$ cat config.mk
export PLATFORM = asap7
export DESIGN_NAME = cmd_sequencer_flat
export DESIGN_NICKNAME = d
export VERILOG_FILES = /design/src/rtl/cmd_sequencer_if.sv /design/src/rtl/cmd_sequencer.sv /design/src/flat_wrapper.sv
export SDC_FILE = /design/constraint.sdc
export NUM_CORES = 1
export LEC_CHECK = 0
export BUFFER_PORTS_ARGS = -buffer_cell BUFx3_ASAP7_75t_R
export CAP_MARGIN = 40
export CORE_ASPECT_RATIO = 0.9
export CORE_MARGIN = 1
export CORE_UTILIZATION = 45
export CORNER = BC
export CTS_CLUSTER_DIAMETER = 5
export CTS_CLUSTER_SIZE = 14
export DETAILED_ROUTE_END_ITERATION = 12
export PLACE_DENSITY = 0.73
export SLEW_MARGIN = 20
export SYNTH_ARGS = -nofsm -noshare
export SYNTH_HDL_FRONTEND = slang
export SYNTH_SLANG_ARGS = --single-unit
$ cat constraint.sdc
# times in ps, capacitances in fF
create_clock -name CLK -period 278 [get_ports CLK]
set_clock_uncertainty 20 [all_clocks]
set_input_delay 13.9 -clock CLK [delete_from_list [all_inputs] [get_ports CLK]]
set_output_delay 13.9 -clock CLK [all_outputs]
set_load 5 [all_outputs]
$ cat src/rtl/cmd_sequencer_if.sv
// cmd_sequencer_if
//   Bundles the RX, register-file, ALU and TX signals of the command sequencer.
//   The sequencer connects through the master modport. The environment (UART
//   RX/TX, register file, ALU) connects through the slave modport.
//   RX : RX_P_DATA, RX_D_VLD, FRAME_ERR                      (to sequencer)
//   RF : RF_WR_EN, RF_RD_EN, RF_ADDR, RF_WR_DATA             (from sequencer)
//        RF_RD_DATA, RF_RD_VLD                               (to sequencer)
//   ALU: ALU_EN, ALU_FUN, CLK_GATE_EN                        (from sequencer)
//        ALU_OUT, ALU_OUT_VLD                                (to sequencer)
//   TX : TX_P_DATA, TX_D_VLD (from sequencer), TX_BUSY       (to sequencer)
interface cmd_sequencer_if #(
   parameter int DATA_WIDTH = 8,
   parameter int ADDR_WIDTH = 4,
   parameter int FUN_WIDTH  = 4
);
   logic [DATA_WIDTH-1:0]   RX_P_DATA;
   logic                    RX_D_VLD;
   logic                    FRAME_ERR;
   logic                    RF_WR_EN;
   logic                    RF_RD_EN;
   logic [ADDR_WIDTH-1:0]   RF_ADDR;
   logic [DATA_WIDTH-1:0]   RF_WR_DATA;
   logic [DATA_WIDTH-1:0]   RF_RD_DATA;
   logic                    RF_RD_VLD;
   logic                    ALU_EN;
   logic [FUN_WIDTH-1:0]    ALU_FUN;
   logic [2*DATA_WIDTH-1:0] ALU_OUT;
   logic                    ALU_OUT_VLD;
   logic                    CLK_GATE_EN;
   logic [DATA_WIDTH-1:0]   TX_P_DATA;
   logic                    TX_D_VLD;
   logic                    TX_BUSY;

   modport master (
      input  RX_P_DATA, RX_D_VLD, FRAME_ERR,
      input  RF_RD_DATA, RF_RD_VLD, ALU_OUT, ALU_OUT_VLD, TX_BUSY,
      output RF_WR_EN, RF_RD_EN, RF_ADDR, RF_WR_DATA,
      output ALU_EN, ALU_FUN, CLK_GATE_EN, TX_P_DATA, TX_D_VLD
   );

   modport slave (
      output RX_P_DATA, RX_D_VLD, FRAME_ERR,
      output RF_RD_DATA, RF_RD_VLD, ALU_OUT, ALU_OUT_VLD, TX_BUSY,
      input  RF_WR_EN, RF_RD_EN, RF_ADDR, RF_WR_DATA,
      input  ALU_EN, ALU_FUN, CLK_GATE_EN, TX_P_DATA, TX_D_VLD
   );
endinterface

$ cat src/rtl/cmd_sequencer.sv
// cmd_sequencer
//   System controller between UART RX/TX, register file and ALU. Decodes
//   multi-frame commands (0xAA write, 0xBB read, 0xCC ALU with operands,
//   0xDD ALU without operands). It sequences the register-file and ALU
//   strobes, gates the ALU clock, and returns results as bytes on TX.
//   Ports:
//     CLK - rising-edge system clock
//     RST - synchronous active-low reset; clears all outputs, state to IDLE
//     bus - cmd_sequencer_if.master (RX, RF, ALU and TX signal groups)
module cmd_sequencer #(
   parameter int DATA_WIDTH = 8,
   parameter int ADDR_WIDTH = 4,
   parameter int FUN_WIDTH  = 4
) (
   input logic            CLK,
   input logic            RST,
   cmd_sequencer_if.master bus
);

   localparam logic [DATA_WIDTH-1:0] CMD_WR      = DATA_WIDTH'(8'hAA);
   localparam logic [DATA_WIDTH-1:0] CMD_RD      = DATA_WIDTH'(8'hBB);
   localparam logic [DATA_WIDTH-1:0] CMD_ALU_OP  = DATA_WIDTH'(8'hCC);
   localparam logic [DATA_WIDTH-1:0] CMD_ALU_NOP = DATA_WIDTH'(8'hDD);

   typedef enum logic [3:0] {
      IDLE, WR_ADDR, WR_DATA, RD_ADDR, RD_WAIT, OP_A, OP_B, FUN,
      ALU_START, ALU_WAIT, TX_REQ, TX_ACK, TX_DONE
   } state_t;

   state_t                  state;
   logic [ADDR_WIDTH-1:0]   addr_lat;
   logic [2*DATA_WIDTH-1:0] resp;
   logic                    two_byte;  // response has a high byte to send
   logic                    hi_sel;    // currently sending the high byte
   logic                    rx_ok;
   logic                    rx_bad;

   always_comb begin
      rx_ok  = bus.RX_D_VLD & ~bus.FRAME_ERR;
      rx_bad = bus.RX_D_VLD &  bus.FRAME_ERR;
   end

   always_ff @(posedge CLK) begin
      if (!RST) begin
         state           <= IDLE;
         addr_lat        <= '0;
         resp            <= '0;
         two_byte        <= 1'b0;
         hi_sel          <= 1'b0;
         bus.RF_WR_EN    <= 1'b0;
         bus.RF_RD_EN    <= 1'b0;
         bus.RF_ADDR     <= '0;
         bus.RF_WR_DATA  <= '0;
         bus.ALU_EN      <= 1'b0;
         bus.ALU_FUN     <= '0;
         bus.CLK_GATE_EN <= 1'b0;
         bus.TX_P_DATA   <= '0;
         bus.TX_D_VLD    <= 1'b0;
      end else begin
         // Strobes default low so each assertion below lasts one cycle.
         bus.RF_WR_EN <= 1'b0;
         bus.RF_RD_EN <= 1'b0;
         bus.ALU_EN   <= 1'b0;
         bus.TX_D_VLD <= 1'b0;

         case (state)
            IDLE: begin
               if (rx_ok) begin
                  case (bus.RX_P_DATA)
                     CMD_WR:      state <= WR_ADDR;
                     CMD_RD:      state <= RD_ADDR;
                     CMD_ALU_OP:  state <= OP_A;
                     CMD_ALU_NOP: state <= FUN;
                     default:     state <= IDLE;
                  endcase
               end
            end
            WR_ADDR: begin
               if (rx_bad) begin
                  state <= IDLE;
               end else if (rx_ok) begin
                  addr_lat <= bus.RX_P_DATA[ADDR_WIDTH-1:0];
                  state    <= WR_DATA;
               end
            end
            WR_DATA: begin
               if (rx_bad) begin
                  state <= IDLE;
               end else if (rx_ok) begin
                  bus.RF_WR_EN   <= 1'b1;
                  bus.RF_ADDR    <= addr_lat;
                  bus.RF_WR_DATA <= bus.RX_P_DATA;
                  state          <= IDLE;
               end
            end
            RD_ADDR: begin
               if (rx_bad) begin
                  state <= IDLE;
               end else if (rx_ok) begin
                  bus.RF_RD_EN <= 1'b1;
                  bus.RF_ADDR  <= bus.RX_P_DATA[ADDR_WIDTH-1:0];
                  state        <= RD_WAIT;
               end
            end
            RD_WAIT: begin
               if (bus.RF_RD_VLD) begin
                  resp     <= {{DATA_WIDTH{1'b0}}, bus.RF_RD_DATA};
                  two_byte <= 1'b0;
                  hi_sel   <= 1'b0;
                  state    <= TX_REQ;
               end
            end
            OP_A: begin
               if (rx_bad) begin
                  state <= IDLE;
               end else if (rx_ok) begin
                  bus.RF_WR_EN   <= 1'b1;
                  bus.RF_ADDR    <= '0;
                  bus.RF_WR_DATA <= bus.RX_P_DATA;
                  state          <= OP_B;
               end
            end
            OP_B: begin
               if (rx_bad) begin
                  state <= IDLE;
               end else if (rx_ok) begin
                  bus.RF_WR_EN   <= 1'b1;
                  bus.RF_ADDR    <= ADDR_WIDTH'(1);
                  bus.RF_WR_DATA <= bus.RX_P_DATA;
                  state          <= FUN;
               end
            end
            FUN: begin
               if (rx_bad) begin
                  state <= IDLE;
               end else if (rx_ok) begin
                  bus.ALU_FUN     <= bus.RX_P_DATA[FUN_WIDTH-1:0];
                  bus.CLK_GATE_EN <= 1'b1;
                  state           <= ALU_START;
               end
            end
            // One cycle with the gate open before the strobe lets the gated
            // ALU clock settle.
            ALU_START: begin
               bus.ALU_EN <= 1'b1;
               state      <= ALU_WAIT;
            end
            ALU_WAIT: begin
               if (bus.ALU_OUT_VLD) begin
                  resp            <= bus.ALU_OUT;
                  bus.CLK_GATE_EN <= 1'b0;
                  two_byte        <= 1'b1;
                  hi_sel          <= 1'b0;
                  state           <= TX_REQ;
               end
            end
            TX_REQ: begin
               if (!bus.TX_BUSY) begin
                  bus.TX_D_VLD  <= 1'b1;
                  bus.TX_P_DATA <= hi_sel ? resp[2*DATA_WIDTH-1:DATA_WIDTH]
                                          : resp[DATA_WIDTH-1:0];
                  state         <= TX_ACK;
               end
            end
            TX_ACK: begin
               if (bus.TX_BUSY) state <= TX_DONE;
            end
            TX_DONE: begin
               if (!bus.TX_BUSY) begin
                  if (two_byte && !hi_sel) begin
                     hi_sel <= 1'b1;
                     state  <= TX_REQ;
                  end else begin
                     state <= IDLE;
                  end
               end
            end
            default: state <= IDLE;
         endcase
      end
   end

endmodule
$ cat src/flat_wrapper.sv
// flat-port wrapper written by rule: the top's interface ports become plain ports
module cmd_sequencer_flat 
#(
   parameter int DATA_WIDTH = 8,
   parameter int ADDR_WIDTH = 4,
   parameter int FUN_WIDTH  = 4
)
  (CLK, RST, bus_RX_P_DATA, bus_RX_D_VLD, bus_FRAME_ERR, bus_RF_RD_DATA, bus_RF_RD_VLD, bus_ALU_OUT, bus_ALU_OUT_VLD, bus_TX_BUSY, bus_RF_WR_EN, bus_RF_RD_EN, bus_RF_ADDR, bus_RF_WR_DATA, bus_ALU_EN, bus_ALU_FUN, bus_CLK_GATE_EN, bus_TX_P_DATA, bus_TX_D_VLD);
  cmd_sequencer_if #(.DATA_WIDTH(DATA_WIDTH), .ADDR_WIDTH(ADDR_WIDTH), .FUN_WIDTH(FUN_WIDTH)) bus_i ();
  input logic CLK;
  input logic RST;
  input wire logic [$bits(bus_i.RX_P_DATA)-1:0] bus_RX_P_DATA;
  input wire logic [$bits(bus_i.RX_D_VLD)-1:0] bus_RX_D_VLD;
  input wire logic [$bits(bus_i.FRAME_ERR)-1:0] bus_FRAME_ERR;
  input wire logic [$bits(bus_i.RF_RD_DATA)-1:0] bus_RF_RD_DATA;
  input wire logic [$bits(bus_i.RF_RD_VLD)-1:0] bus_RF_RD_VLD;
  input wire logic [$bits(bus_i.ALU_OUT)-1:0] bus_ALU_OUT;
  input wire logic [$bits(bus_i.ALU_OUT_VLD)-1:0] bus_ALU_OUT_VLD;
  input wire logic [$bits(bus_i.TX_BUSY)-1:0] bus_TX_BUSY;
  output wire logic [$bits(bus_i.RF_WR_EN)-1:0] bus_RF_WR_EN;
  output wire logic [$bits(bus_i.RF_RD_EN)-1:0] bus_RF_RD_EN;
  output wire logic [$bits(bus_i.RF_ADDR)-1:0] bus_RF_ADDR;
  output wire logic [$bits(bus_i.RF_WR_DATA)-1:0] bus_RF_WR_DATA;
  output wire logic [$bits(bus_i.ALU_EN)-1:0] bus_ALU_EN;
  output wire logic [$bits(bus_i.ALU_FUN)-1:0] bus_ALU_FUN;
  output wire logic [$bits(bus_i.CLK_GATE_EN)-1:0] bus_CLK_GATE_EN;
  output wire logic [$bits(bus_i.TX_P_DATA)-1:0] bus_TX_P_DATA;
  output wire logic [$bits(bus_i.TX_D_VLD)-1:0] bus_TX_D_VLD;
  assign bus_i.RX_P_DATA = bus_RX_P_DATA;
  assign bus_i.RX_D_VLD = bus_RX_D_VLD;
  assign bus_i.FRAME_ERR = bus_FRAME_ERR;
  assign bus_i.RF_RD_DATA = bus_RF_RD_DATA;
  assign bus_i.RF_RD_VLD = bus_RF_RD_VLD;
  assign bus_i.ALU_OUT = bus_ALU_OUT;
  assign bus_i.ALU_OUT_VLD = bus_ALU_OUT_VLD;
  assign bus_i.TX_BUSY = bus_TX_BUSY;
  assign bus_RF_WR_EN = bus_i.RF_WR_EN;
  assign bus_RF_RD_EN = bus_i.RF_RD_EN;
  assign bus_RF_ADDR = bus_i.RF_ADDR;
  assign bus_RF_WR_DATA = bus_i.RF_WR_DATA;
  assign bus_ALU_EN = bus_i.ALU_EN;
  assign bus_ALU_FUN = bus_i.ALU_FUN;
  assign bus_CLK_GATE_EN = bus_i.CLK_GATE_EN;
  assign bus_TX_P_DATA = bus_i.TX_P_DATA;
  assign bus_TX_D_VLD = bus_i.TX_D_VLD;
  cmd_sequencer #(.DATA_WIDTH(DATA_WIDTH), .ADDR_WIDTH(ADDR_WIDTH), .FUN_WIDTH(FUN_WIDTH)) u_core (.CLK(CLK), .RST(RST), .bus(bus_i));
endmodule
==> results.md, run 1 <==
- Final GP Congestion: 0.5701
- Antenna diodes: 0
- Sink Count: 55
- Transition time of the tightest slew-check pin: 84.40 ps
- Outcome: finished with violations
- Setup Viol. Count Final: 0
- Critical path peak fanout: 17
- Hold slack final: -0.2013 ps
- Drt pass-1 iters: 4
- Area leader, netlist: DFFHQNx1
- # port buffers: 67
- Fin util: 62.69%
- Fmax: 3.785 GHz
- Via count: 3,748
- Clk root buf: BUFx2
- Drt wl/cell: 1.800 um
- DRT iter0 DRCs: 90
- Antenna-violating nets left: 0
- Worst vdd ir: 6376 uV
- CTS Buf Count: 5
- Initial Util: 46.82%
- CP max stage delay: 64 ps
- CP Cell Sequence: INVx4 > AND2x4 > AO33x2 > NAND2x2 > AO32x1 > BUFx2 > AND2x2 > BUFx2
- CP Capture Type: flop
- Worst path slowest cell: DFFHQNx2
- Leak: 38.24 nW
- Critical path class: flop to flop
- Mapped Cells: 342
- Tmin final: 264.2 ps
- Gr usage total: 9.097%
- Share of layout cells above drive strength 1: 53.08%
- First-pass GRT wire length: 1630 um
- Largest net degree at the start of global routing: 42
- Power Total: 0.9064 mW
- Core Region: 90.45 um^2
- CTS tree: done
- DP HPWL: 675.5 um
- H-tree lvl count: 2
- Vias in the first global route: 3,644
- FF+latch count, synth: 55
- PD cells: 15,980 nW/um^2
- Setup TNS: 0 ps
- Crit start category: flop
- WP data arrival: 281 ps
- Chip Width: 12.23 um
- Share of the synthesized area in the top cell type: 37.87%
- I/O pin count: 68
- Rows: 33
- Area contributors post-synth: DFFHQNx1 38%, OA211x2 11%, AO21x1 8.3%
- Syn nets: 381
- Final hold violation count: 1
- Synthesized area: 42.36 um^2
- Clk buf depth: 2
- Layout area overhead: 33.87%
- WL final: 1024 um
- RSZ-0062 raised after global routing: no
- Final net count: 541
- Final Cycle Share: 95.03%
- Syn_area_per_cell: 0.1238 um^2
- Worst EP required: 295 ps
- Worst skew pair latency: 44 ps
- Max Slew Vio Count: 0
- Clock transition at path regs: 38 ps
- Worst path most repeated cell: BUFx2
- DR vias/cell: 6.587
- Max Cap Viol: 0
- FILL cells: 475
- Die area: 137.0 um^2
- Hold Crit Class: input port to flop
- DRC Markers: 0
- Die height: 11.20 um
- Max-Slew Margin vs Limit: 73.63%
- Synth warn: 1
- Grt total ovfl: 0
- Unique masters post-synth: 35
- Failing checks: negative hold slack
- R2R Setup Slk: 14 ps
- Post-CTS Repair Setup Buffers: 0
- Post-synthesis sequential area ratio: 37.87%
-- cell usage after synthesis --
cell type   n
INVx1      64
DFFHQNx1   55
AO21x1     40
OA211x2    39
AND2x2     19
BUFx2      17
AO32x1     16
AND3x1     14
NAND2x1    14
AOI211x1   11
OR2x2       8
OA21x2      5
AND4x1      4
AO22x1      4
NOR2x1      4
BUFx6f      3
XNOR2x2     3
NAND2x2     2
OAI21x1     2
OR3x1       2
OR5x1       2
AND2x4      1
AND5x1      1
AO211x2     1
AO221x1     1
AO33x2      1
AOI21x1     1
BUFx12f     1
BUFx3       1
BUFx4f      1
INVx4       1
NAND3x1     1
OR3x2       1
OR4x1       1
XOR2x2      1
-- cell type report --
type | instances | area, um^2 | share of cell area (%)
inverter | 65 | 2.887 | 5.091
clock buffer | 6 | 0.4374 | 0.7714
clock inverter | 2 | 0.2041 | 0.3600
tap | 66 | 1.925 | 3.394
timing repair buffer | 176 | 13.91 | 24.53
multi-input combinational | 199 | 21.29 | 37.54
sequential | 55 | 16.05 | 28.31
-- worst max-delay path: cells and delay by family, from the launching register on --
family	cells	cell delay (ps)
flops	1	64
simple gates	3	63
compound gates	2	66
buf+inv	3	39
-- through the flow --
step | instance area, um^2 | hold slack [ps] | setup WS [ps] | cells
4_1_cts | 56.61 | 0.04298 | 9.395 | 568
2_1_floorplan | 42.35 | -1.311 | 53.90 | 342
3_5_place_dp | 48.61 | 16.78 | 34.81 | 459
6_report | 56.70 | -0.2013 | 13.81 | 569
3_3_place_gp | 48.61 | 16.92 | 37.14 | 459
5_1_grt | 56.70 | 0.2805 | 8.377 | 569
-- kinds of logic (layout without fill, tap and decap cells) --
kind of cell,Yosys count,count (layout),share of synthesized area (%)
flip-flops,55,55,37.87
XOR/XNOR,4,4,1.515
buffers and inverters,88,249,11.88
AND/OR/NAND/NOR,74,74,16.28
AO/OA/AOI/OAI,121,121,32.46
-- registers in the layout (all words and copies together), names as in the netlist --
register and count:
u_core.bus.RF_WR_DATA 8, u_core.two_byte 1, u_core.bus.RF_ADDR 4, u_core.addr_lat 4, u_core.bus.ALU_EN 1, u_core.state 4, u_core.resp 16, u_core.bus.RF_RD_EN 1
u_core.bus.TX_P_DATA 8, u_core.hi_sel 1, u_core.bus.RF_WR_EN 1, u_core.bus.ALU_FUN 4, u_core.bus.TX_D_VLD 1, u_core.bus.CLK_GATE_EN 1
-- power by group --
group          switching, mW  internal [mW]
clock                  0.104         0.0365
sequential            0.0228          0.345
combinational          0.212          0.186
-- repair_timing --
| action | in CTS | in global routing |
|---|---|---|
| setup endpoints to repair | 0 | 8 |
| resized for setup | 0 | 1 |
| endpoints found under the hold margin | 51 | 1 |
| hold buffers | 101 | 1 |
-- cell usage in the layout (no fill, tap or decap), types with 2 or more instances in the layout --
master    count
XNOR2x2       3
OR5x1         2
AO32x1       16
OR3x1         2
BUFx3        74
OR2x2         8
OA211x2      39
OAI21x1       2
AOI211x1     11
OA21x2        5
INVx1        64
AND2x2       19
NAND2x1      14
AND3x1       14
NAND2x2       2
INVx5         2
BUFx2       108
AO21x1       40
AND4x1        4
DFFHQNx1     54
AO22x1        4
NOR2x1        4
-- worst paths after layout --
kind / startpoint / endpoint / depth (start not counted)
worst max-delay path: u_core.state[2] / u_core.resp[8] / 8
worst min register to register: u_core.bus.TX_P_DATA[3] / u_core.bus.TX_P_DATA[3] / 1
worst max register to register: u_core.state[2] / u_core.resp[8] / 8
worst min-delay path: bus_ALU_OUT[0] / u_core.resp[0] / 5
-- per-layer routing --
metal / track usage (%) / wire length [um] / vias to the layer above
M6: 0 / 0 / 0
M7: 0 / 0 / -
M3: 18.34 / 487 / 276
M2: 20.74 / 369 / 1905
M4: 1.984 / 115 / 60
M5: 3.073 / 51 / 0
M1: - / - / 1507
Note: power is estimated with default switching activity, not from simulation.
==> inputs of run 2 (changes only) <==
Settings changed: CORE_MARGIN 1 to 3, HOLD_SLACK_MARGIN from default to 15.0.
==> run 2 against run 1 <==
The run now ends clean; total power grew 2.8%; worst hold slack better by 16 ps; register-to-register slack barely moved; worst setup slack got worse by 0.67 ps; highest routed layer unchanged; cell count grew 5.4%; core utilization grew 2.6 points; routed wire length up 19%; global-route usage shrank 3.6 points.
==> results.md, run 2 (synthesis gave the netlist of run 1 again) <==
- Outcome: complete, no violations
- Core Region: 90.45 um^2 (unchanged)
- Final GP Congestion: 0.5537 (-2.9%)
- Transition time of the tightest slew-check pin: 85.32 ps (+0.9235 ps)
- Top Registers: u_core.resp (16), u_core.bus.RF_WR_DATA (8), u_core.bus.TX_P_DATA (8)
- First-pass GRT wire length: 1780 um (+9.2%)
- Via count: 3,970 (+5.9%)
- Final Cycle Share: 95.28% (+0.24 points)
- Max-Slew Margin vs Limit: 73.34% (-0.29 points)
- CTS tree: done
- Post-DP Area: 48.52 um^2 (-0.18%)
- Layout area overhead: 39.52%
- Drt pass-1 iters: 4 (unchanged)
- DP HPWL: 816.4 um (+21%)
- Vias in the first global route: 3,618 (-0.71%)
- Tmin final: 264.9 ps (+0.6729 ps)
- Post-route cell area: 59.09 um^2 (+4.2%)
- Most frequent cells in the layout: 139 x BUFx2, 73 x BUFx3, 64 x INVx1, 54 x DFFHQNx1, 40 x AO21x1
- Rows: 33 (unchanged)
- Critical path peak fanout: 17 (unchanged)
- Gr usage total: 5.510% (-3.6 points)
- Hold Crit Class: input port to flop
- Max Cap Viol: 0 (unchanged)
- DR vias/cell: 6.617 (+0.45%)
- Post-route non-filler standard cell count: 600 (+5.4%)
- Share of layout cells above drive strength 1: 55.81% (+2.7 points)
- Final net count: 572 (+5.7%)
- Worst vdd ir: 4697 uV (-26%)
- I/O pin count: 68 (unchanged)
- Largest net degree at the start of global routing: 33 (-21%)
- Grt total ovfl: 0 (unchanged)
- Placed cells: 458 (-0.22%)
- CP Capture Type: flop
- Max reg flops: 16 (unchanged)
- Critical path class: flop to flop
- WL final: 1220 um (+19%)
- Die height: 15.20 um (+36%)
- DRT iter0 DRCs: 112 (+24%)
- Die area: 246.7 um^2 (+80%)
- CTS Buf Count: 5 (unchanged)
- Fmax: 3.775 GHz (-0.25%)
- Worst EP required: 295 ps (about the same)
- Leak: 39.97 nW (+4.5%)
- H-tree lvl count: 2 (unchanged)
- Setup Viol. Count Final: 0 (unchanged)
- Final hold violation count: 0 (-1)
- Chip Width: 16.23 um (+33%)
- DRC Markers: 0 (unchanged)
- Power Total: 0.9319 mW (+2.8%)
- Most common cell after layout, fill and taps aside: BUFx2
- # port buffers: 67 (unchanged)
- Clock transition at path regs: 37 ps (about the same)
- Initial Util: 46.82% (unchanged)
- Biggest register: u_core.resp
- PD cells: 15,770 nW/um^2 (-1.3%)
- Sink Count: 55 (unchanged)
- Setup TNS: 0 ps (unchanged)
- Worst skew pair latency: 44 ps (about the same)
- RSZ-0062 raised after global routing: no
- Antenna-violating nets left: 0 (unchanged)
- Clk root buf: BUFx2
- Drt wl/cell: 2.033 um (+13%)
- Crit start category: flop
- Max Slew Vio Count: 0 (unchanged)
- Clk buf depth: 2 (unchanged)
- WP data arrival: 282 ps (about the same)
- Antenna diodes: 0 (unchanged)
[run 2: cell types whose count changed in the layout (fill, tap and decap cells not counted)]
cell / change
BUFx2: +31
INVx5: -2
BUFx12: +1
BUFx3: -1
BUFx4f: +1
INVx3: +1
[run 2: per-layer routing]
metal  up-vias  global-route usage, %  wire (um)
M5           0                  2.632         84
M1        1569                      -          -
M4          56                  1.765        148
M6           0                      0          0
M2        2022                  11.43        398
M3         323                  10.94        587
M7           -                      0          0
[run 2: final cells by class]
type,instances,area [um^2]
flip-flops and latches,55,16.05
multi-input cells,199,21.29
repair buffers,207,16.15
clock inverters,1,0.07290
well taps,66,1.925
inverters,65,2.887
clock buffers,7,0.7144
fillers,463,31.36
[run 2: report_power, final]
part	total [mW]	switching (mW)	internal [mW]
clock network	0.157	0.0967	0.0602
registers	0.371	0.0259	0.345
logic	0.404	0.212	0.192
[run 2: worst max-delay path, stage by stage, from the launching register on]
cell and delay [ps]:
DFFHQNx2 64, INVx4 13, AND2x4 19, AO33x2 42, NAND2x2 30, AO32x1 26
BUFx2 13, AND2x2 13, BUFx2 12
[run 2: through the flow]
| step | hold slack, ps | util, % | setup slack [ps] |
|---|---|---|---|
| floorplan | -1.311 | - | 53.90 |
| global placement | 15.78 | 53.64 | 35.17 |
| detailed placement | 16.40 | 53.64 | 31.39 |
| CTS | -18.80 | 62.89 | 7.921 |
| global route | 15.61 | 65.33 | 7.273 |
| finish | 15.70 | 65.33 | 13.13 |
[run 2: timing repair]
action / in CTS / in global routing
setup buffers: 0 / 0
hold buffers: 104 / 30
setup endpoints to repair: 0 / 8
endpoints found under the hold margin: 55 / 27
gates resized for setup: 0 / 1
[run 2: worst paths after layout]
kind                            slack, ps                       to  cells past startpoint                     from
worst max-delay path                   13          u_core.resp[13]                      8          u_core.state[2]
worst min-delay path                   16            u_core.hi_sel                      6              bus_TX_BUSY
worst max register to register         13          u_core.resp[13]                      8          u_core.state[2]
worst min register to register         22  u_core.bus.TX_P_DATA[5]                      1  u_core.bus.TX_P_DATA[5]
==> inputs of run 3 (changes only) <==
Settings changed: PLACE_DENSITY 0.73 to 0.79.
==> run 3 against run 2 <==
Worst hold slack got worse by 0.77 ps; core utilization about the same; count of clock-buffer cells in the layout unchanged; total power up 0.79%; worst setup slack worse by 9.7 ps.
==> results.md, run 3 (synthesis gave the netlist of run 1 again) <==
- Drt pass-1 iters: 4 (unchanged)
- Top Registers: u_core.resp (16), u_core.bus.RF_WR_DATA (8), u_core.bus.TX_P_DATA (8)
- Worst Setup SP: u_core.state[0]
- Die height: 15.20 um (unchanged)
- Gr usage total: 5.556% (+0.046 points)
- Clock transition at path regs: 37 ps (about the same)
- CP max stage delay: 61 ps (-2 ps)
- RSZ-0062 raised after global routing: no
- Final Cycle Share: 98.77% (+3.5 points)
- Die area: 246.7 um^2 (unchanged)
- Post-route cell area: 59.12 um^2 (about the same)
- Layout area overhead: 39.59% (about the same)
- Clk buf depth: 2 (unchanged)
- Min-Delay Startpoint: bus_ALU_OUT[5]
- H-tree lvl count: 2 (unchanged)
- Worst R2R Path Depth: 8 (unchanged)
- Worst vdd ir: 4711 uV (+0.31%)
- First-pass GRT wire length: 1788 um (+0.45%)
- Hold Crit Class: input port to flop
- Biggest register: u_core.resp
- WP data arrival: 292 ps (+10 ps)
- PD cells: 15,890 nW/um^2 (+0.74%)
- Most frequent cells in the layout: 137 x BUFx2, 75 x BUFx3, 64 x INVx1, 54 x DFFHQNx1, 40 x AO21x1
- Rows: 33 (unchanged)
- Initial Util: 46.82% (unchanged)
- DRT iter0 DRCs: 138 (+23%)
- Final net count: 572 (unchanged)
- Core Region: 90.45 um^2 (unchanged)
- WL final: 1250 um (+2.5%)
- Via count: 4,110 (+3.5%)
- Share of layout cells above drive strength 1: 55.81% (unchanged)
- Top delay family on crit path: compound AO/OA/AOI/OAI gates
- Worst reg2reg startpoint: u_core.state[0]
- Grt total ovfl: 0 (unchanged)
- # port buffers: 67 (unchanged)
- Max Slew Vio Count: 0 (unchanged)
- Antenna diodes: 0 (unchanged)
- Final hold violation count: 0 (unchanged)
- WHS Endpoint: u_core.resp[5]
- CP Cell Sequence: BUFx3 > AND2x4 > AO33x2 > NAND2x2 > AO32x1 > BUFx2 > AND2x2 > BUFx2
- DP HPWL: 810.7 um (-0.70%)
- Setup Viol. Count Final: 0 (unchanged)
- I/O pin count: 68 (unchanged)
- Post-route non-filler standard cell count: 600 (unchanged)
- Worst path bufs/invs: 3 (unchanged)
- Routing usage on M4: 1.592% (-0.17 points)
- Drt wl/cell: 2.083 um (+2.5%)
- Most common cell after layout, fill and taps aside: BUFx2
- Worst EP required: 295 ps (about the same)
- Hold slack final: 14.93 ps (-0.7702 ps)
- DR vias/cell: 6.850 (+3.5%)
- Outcome: complete, no violations
- Post-DP Area: 48.70 um^2 (+0.36%)
- Fmax: 3.642 GHz (-3.5%)
- Max reg flops: 16 (unchanged)
- Transition time of the tightest slew-check pin: 84.74 ps (-0.5783 ps)
- R2R Setup Slk: 3 ps (-10 ps)
- CTS tree: done
- Sink Count: 55 (unchanged)
- Critical path peak fanout: 17 (unchanged)
- CTS Buf Count: 5 (unchanged)
- Worst skew pair latency: 45 ps (about the same)
- Placed cells: 460 (+0.44%)
- Setup TNS: 0 ps (unchanged)
- Chip Width: 16.23 um (unchanged)
- M3 Use GR: 10.98% (+0.036 points)
- Worst Hold Path Cells: 6 (unchanged)
- M2 Use GR: 11.63% (+0.20 points)
- Leak: 40.06 nW (+0.22%)
- Max-Slew Margin vs Limit: 73.52% (+0.18 points)
- Clk root buf: BUFx2
- Register area: 16.05 um^2 (unchanged)
- Tmin final: 274.6 ps (+9.709 ps)
- Max Cap Viol: 0 (unchanged)
- Worst path most repeated cell: BUFx2
- Final GP Congestion: 0.5892 (+6.4%)
- DRC Markers: 0 (unchanged)
- RR Endpoint: u_core.resp[12]
- Vias in the first global route: 3,564 (-1.5%)
- Largest net degree at the start of global routing: 24 (-27%)
- Crit start category: flop
- CP Capture Type: flop
- Top Usage Layer GRT: M2
- Power Total: 0.9392 mW (+0.79%)
- Critical path class: flop to flop
- Antenna-violating nets left: 0 (unchanged)
- FILL cells: 403 (-13%)
- Worst path slowest cell: DFFHQNx2
- Area occupied by multi-input gates: 21.29 um^2 (unchanged)
run 3: cell type report:
cell class | instances | share of cell area (%)
sequential | 55 | 27.15
timing repair buffer | 207 | 27.37
inverter | 65 | 4.883
clock inverter | 1 | 0.1233
tap | 66 | 3.255
multi-input combinational | 199 | 36.00
clock buffer | 7 | 1.208
run 3: worst reg2reg max path: stages, from the launching register on:
cell and delay, ps:
DFFHQNx2 61, BUFx3 25, AND2x4 18, AO33x2 42, NAND2x2 32, AO32x1 30, BUFx2 14, AND2x2 14
BUFx2 12
run 3: per-stage QoR:
step           utilization [%]  setup WS [ps]
6_report                 65.36          3.424
5_1_grt                  65.36         0.7775
4_1_cts                  62.85          7.830
3_5_place_dp             53.84          32.33
3_3_place_gp             53.84          37.94
2_1_floorplan                -          53.90
run 3: repair_timing:
action                                  in CTS  in global routing
endpoints found under the setup margin       0                  8
endpoints found under the hold margin       55                 26
setup buffers                                0                  0
resized for setup                            0                  1
hold buffers                               101                 31
run 3: power by group:
group          switching [mW]  internal, mW
clock                  0.0988        0.0603
sequential             0.0228         0.346
combinational           0.218         0.193
run 3: worst max-delay path by stage:
stage | end | slack, ps | depth (start not counted)
final | u_core.resp[12] | 3 | 8
after global routing | u_core.resp[12] | 0.8 | 8
after CTS | u_core.resp[14] | 8 | 8
after detailed placement | u_core.resp[14] | 32 | 6
after global placement | u_core.resp[9] | 38 | 6
after floorplan | u_core.two_byte | 54 | 8
run 3: layer usage:
layer	wire length (um)	share of wire, %	up-vias
M4	152	12	63
M2	404	32	2116
M5	85	6.8	0
M7	0	0	-
M3	607	49	362
M6	0	0	0
M1	-	-	1569
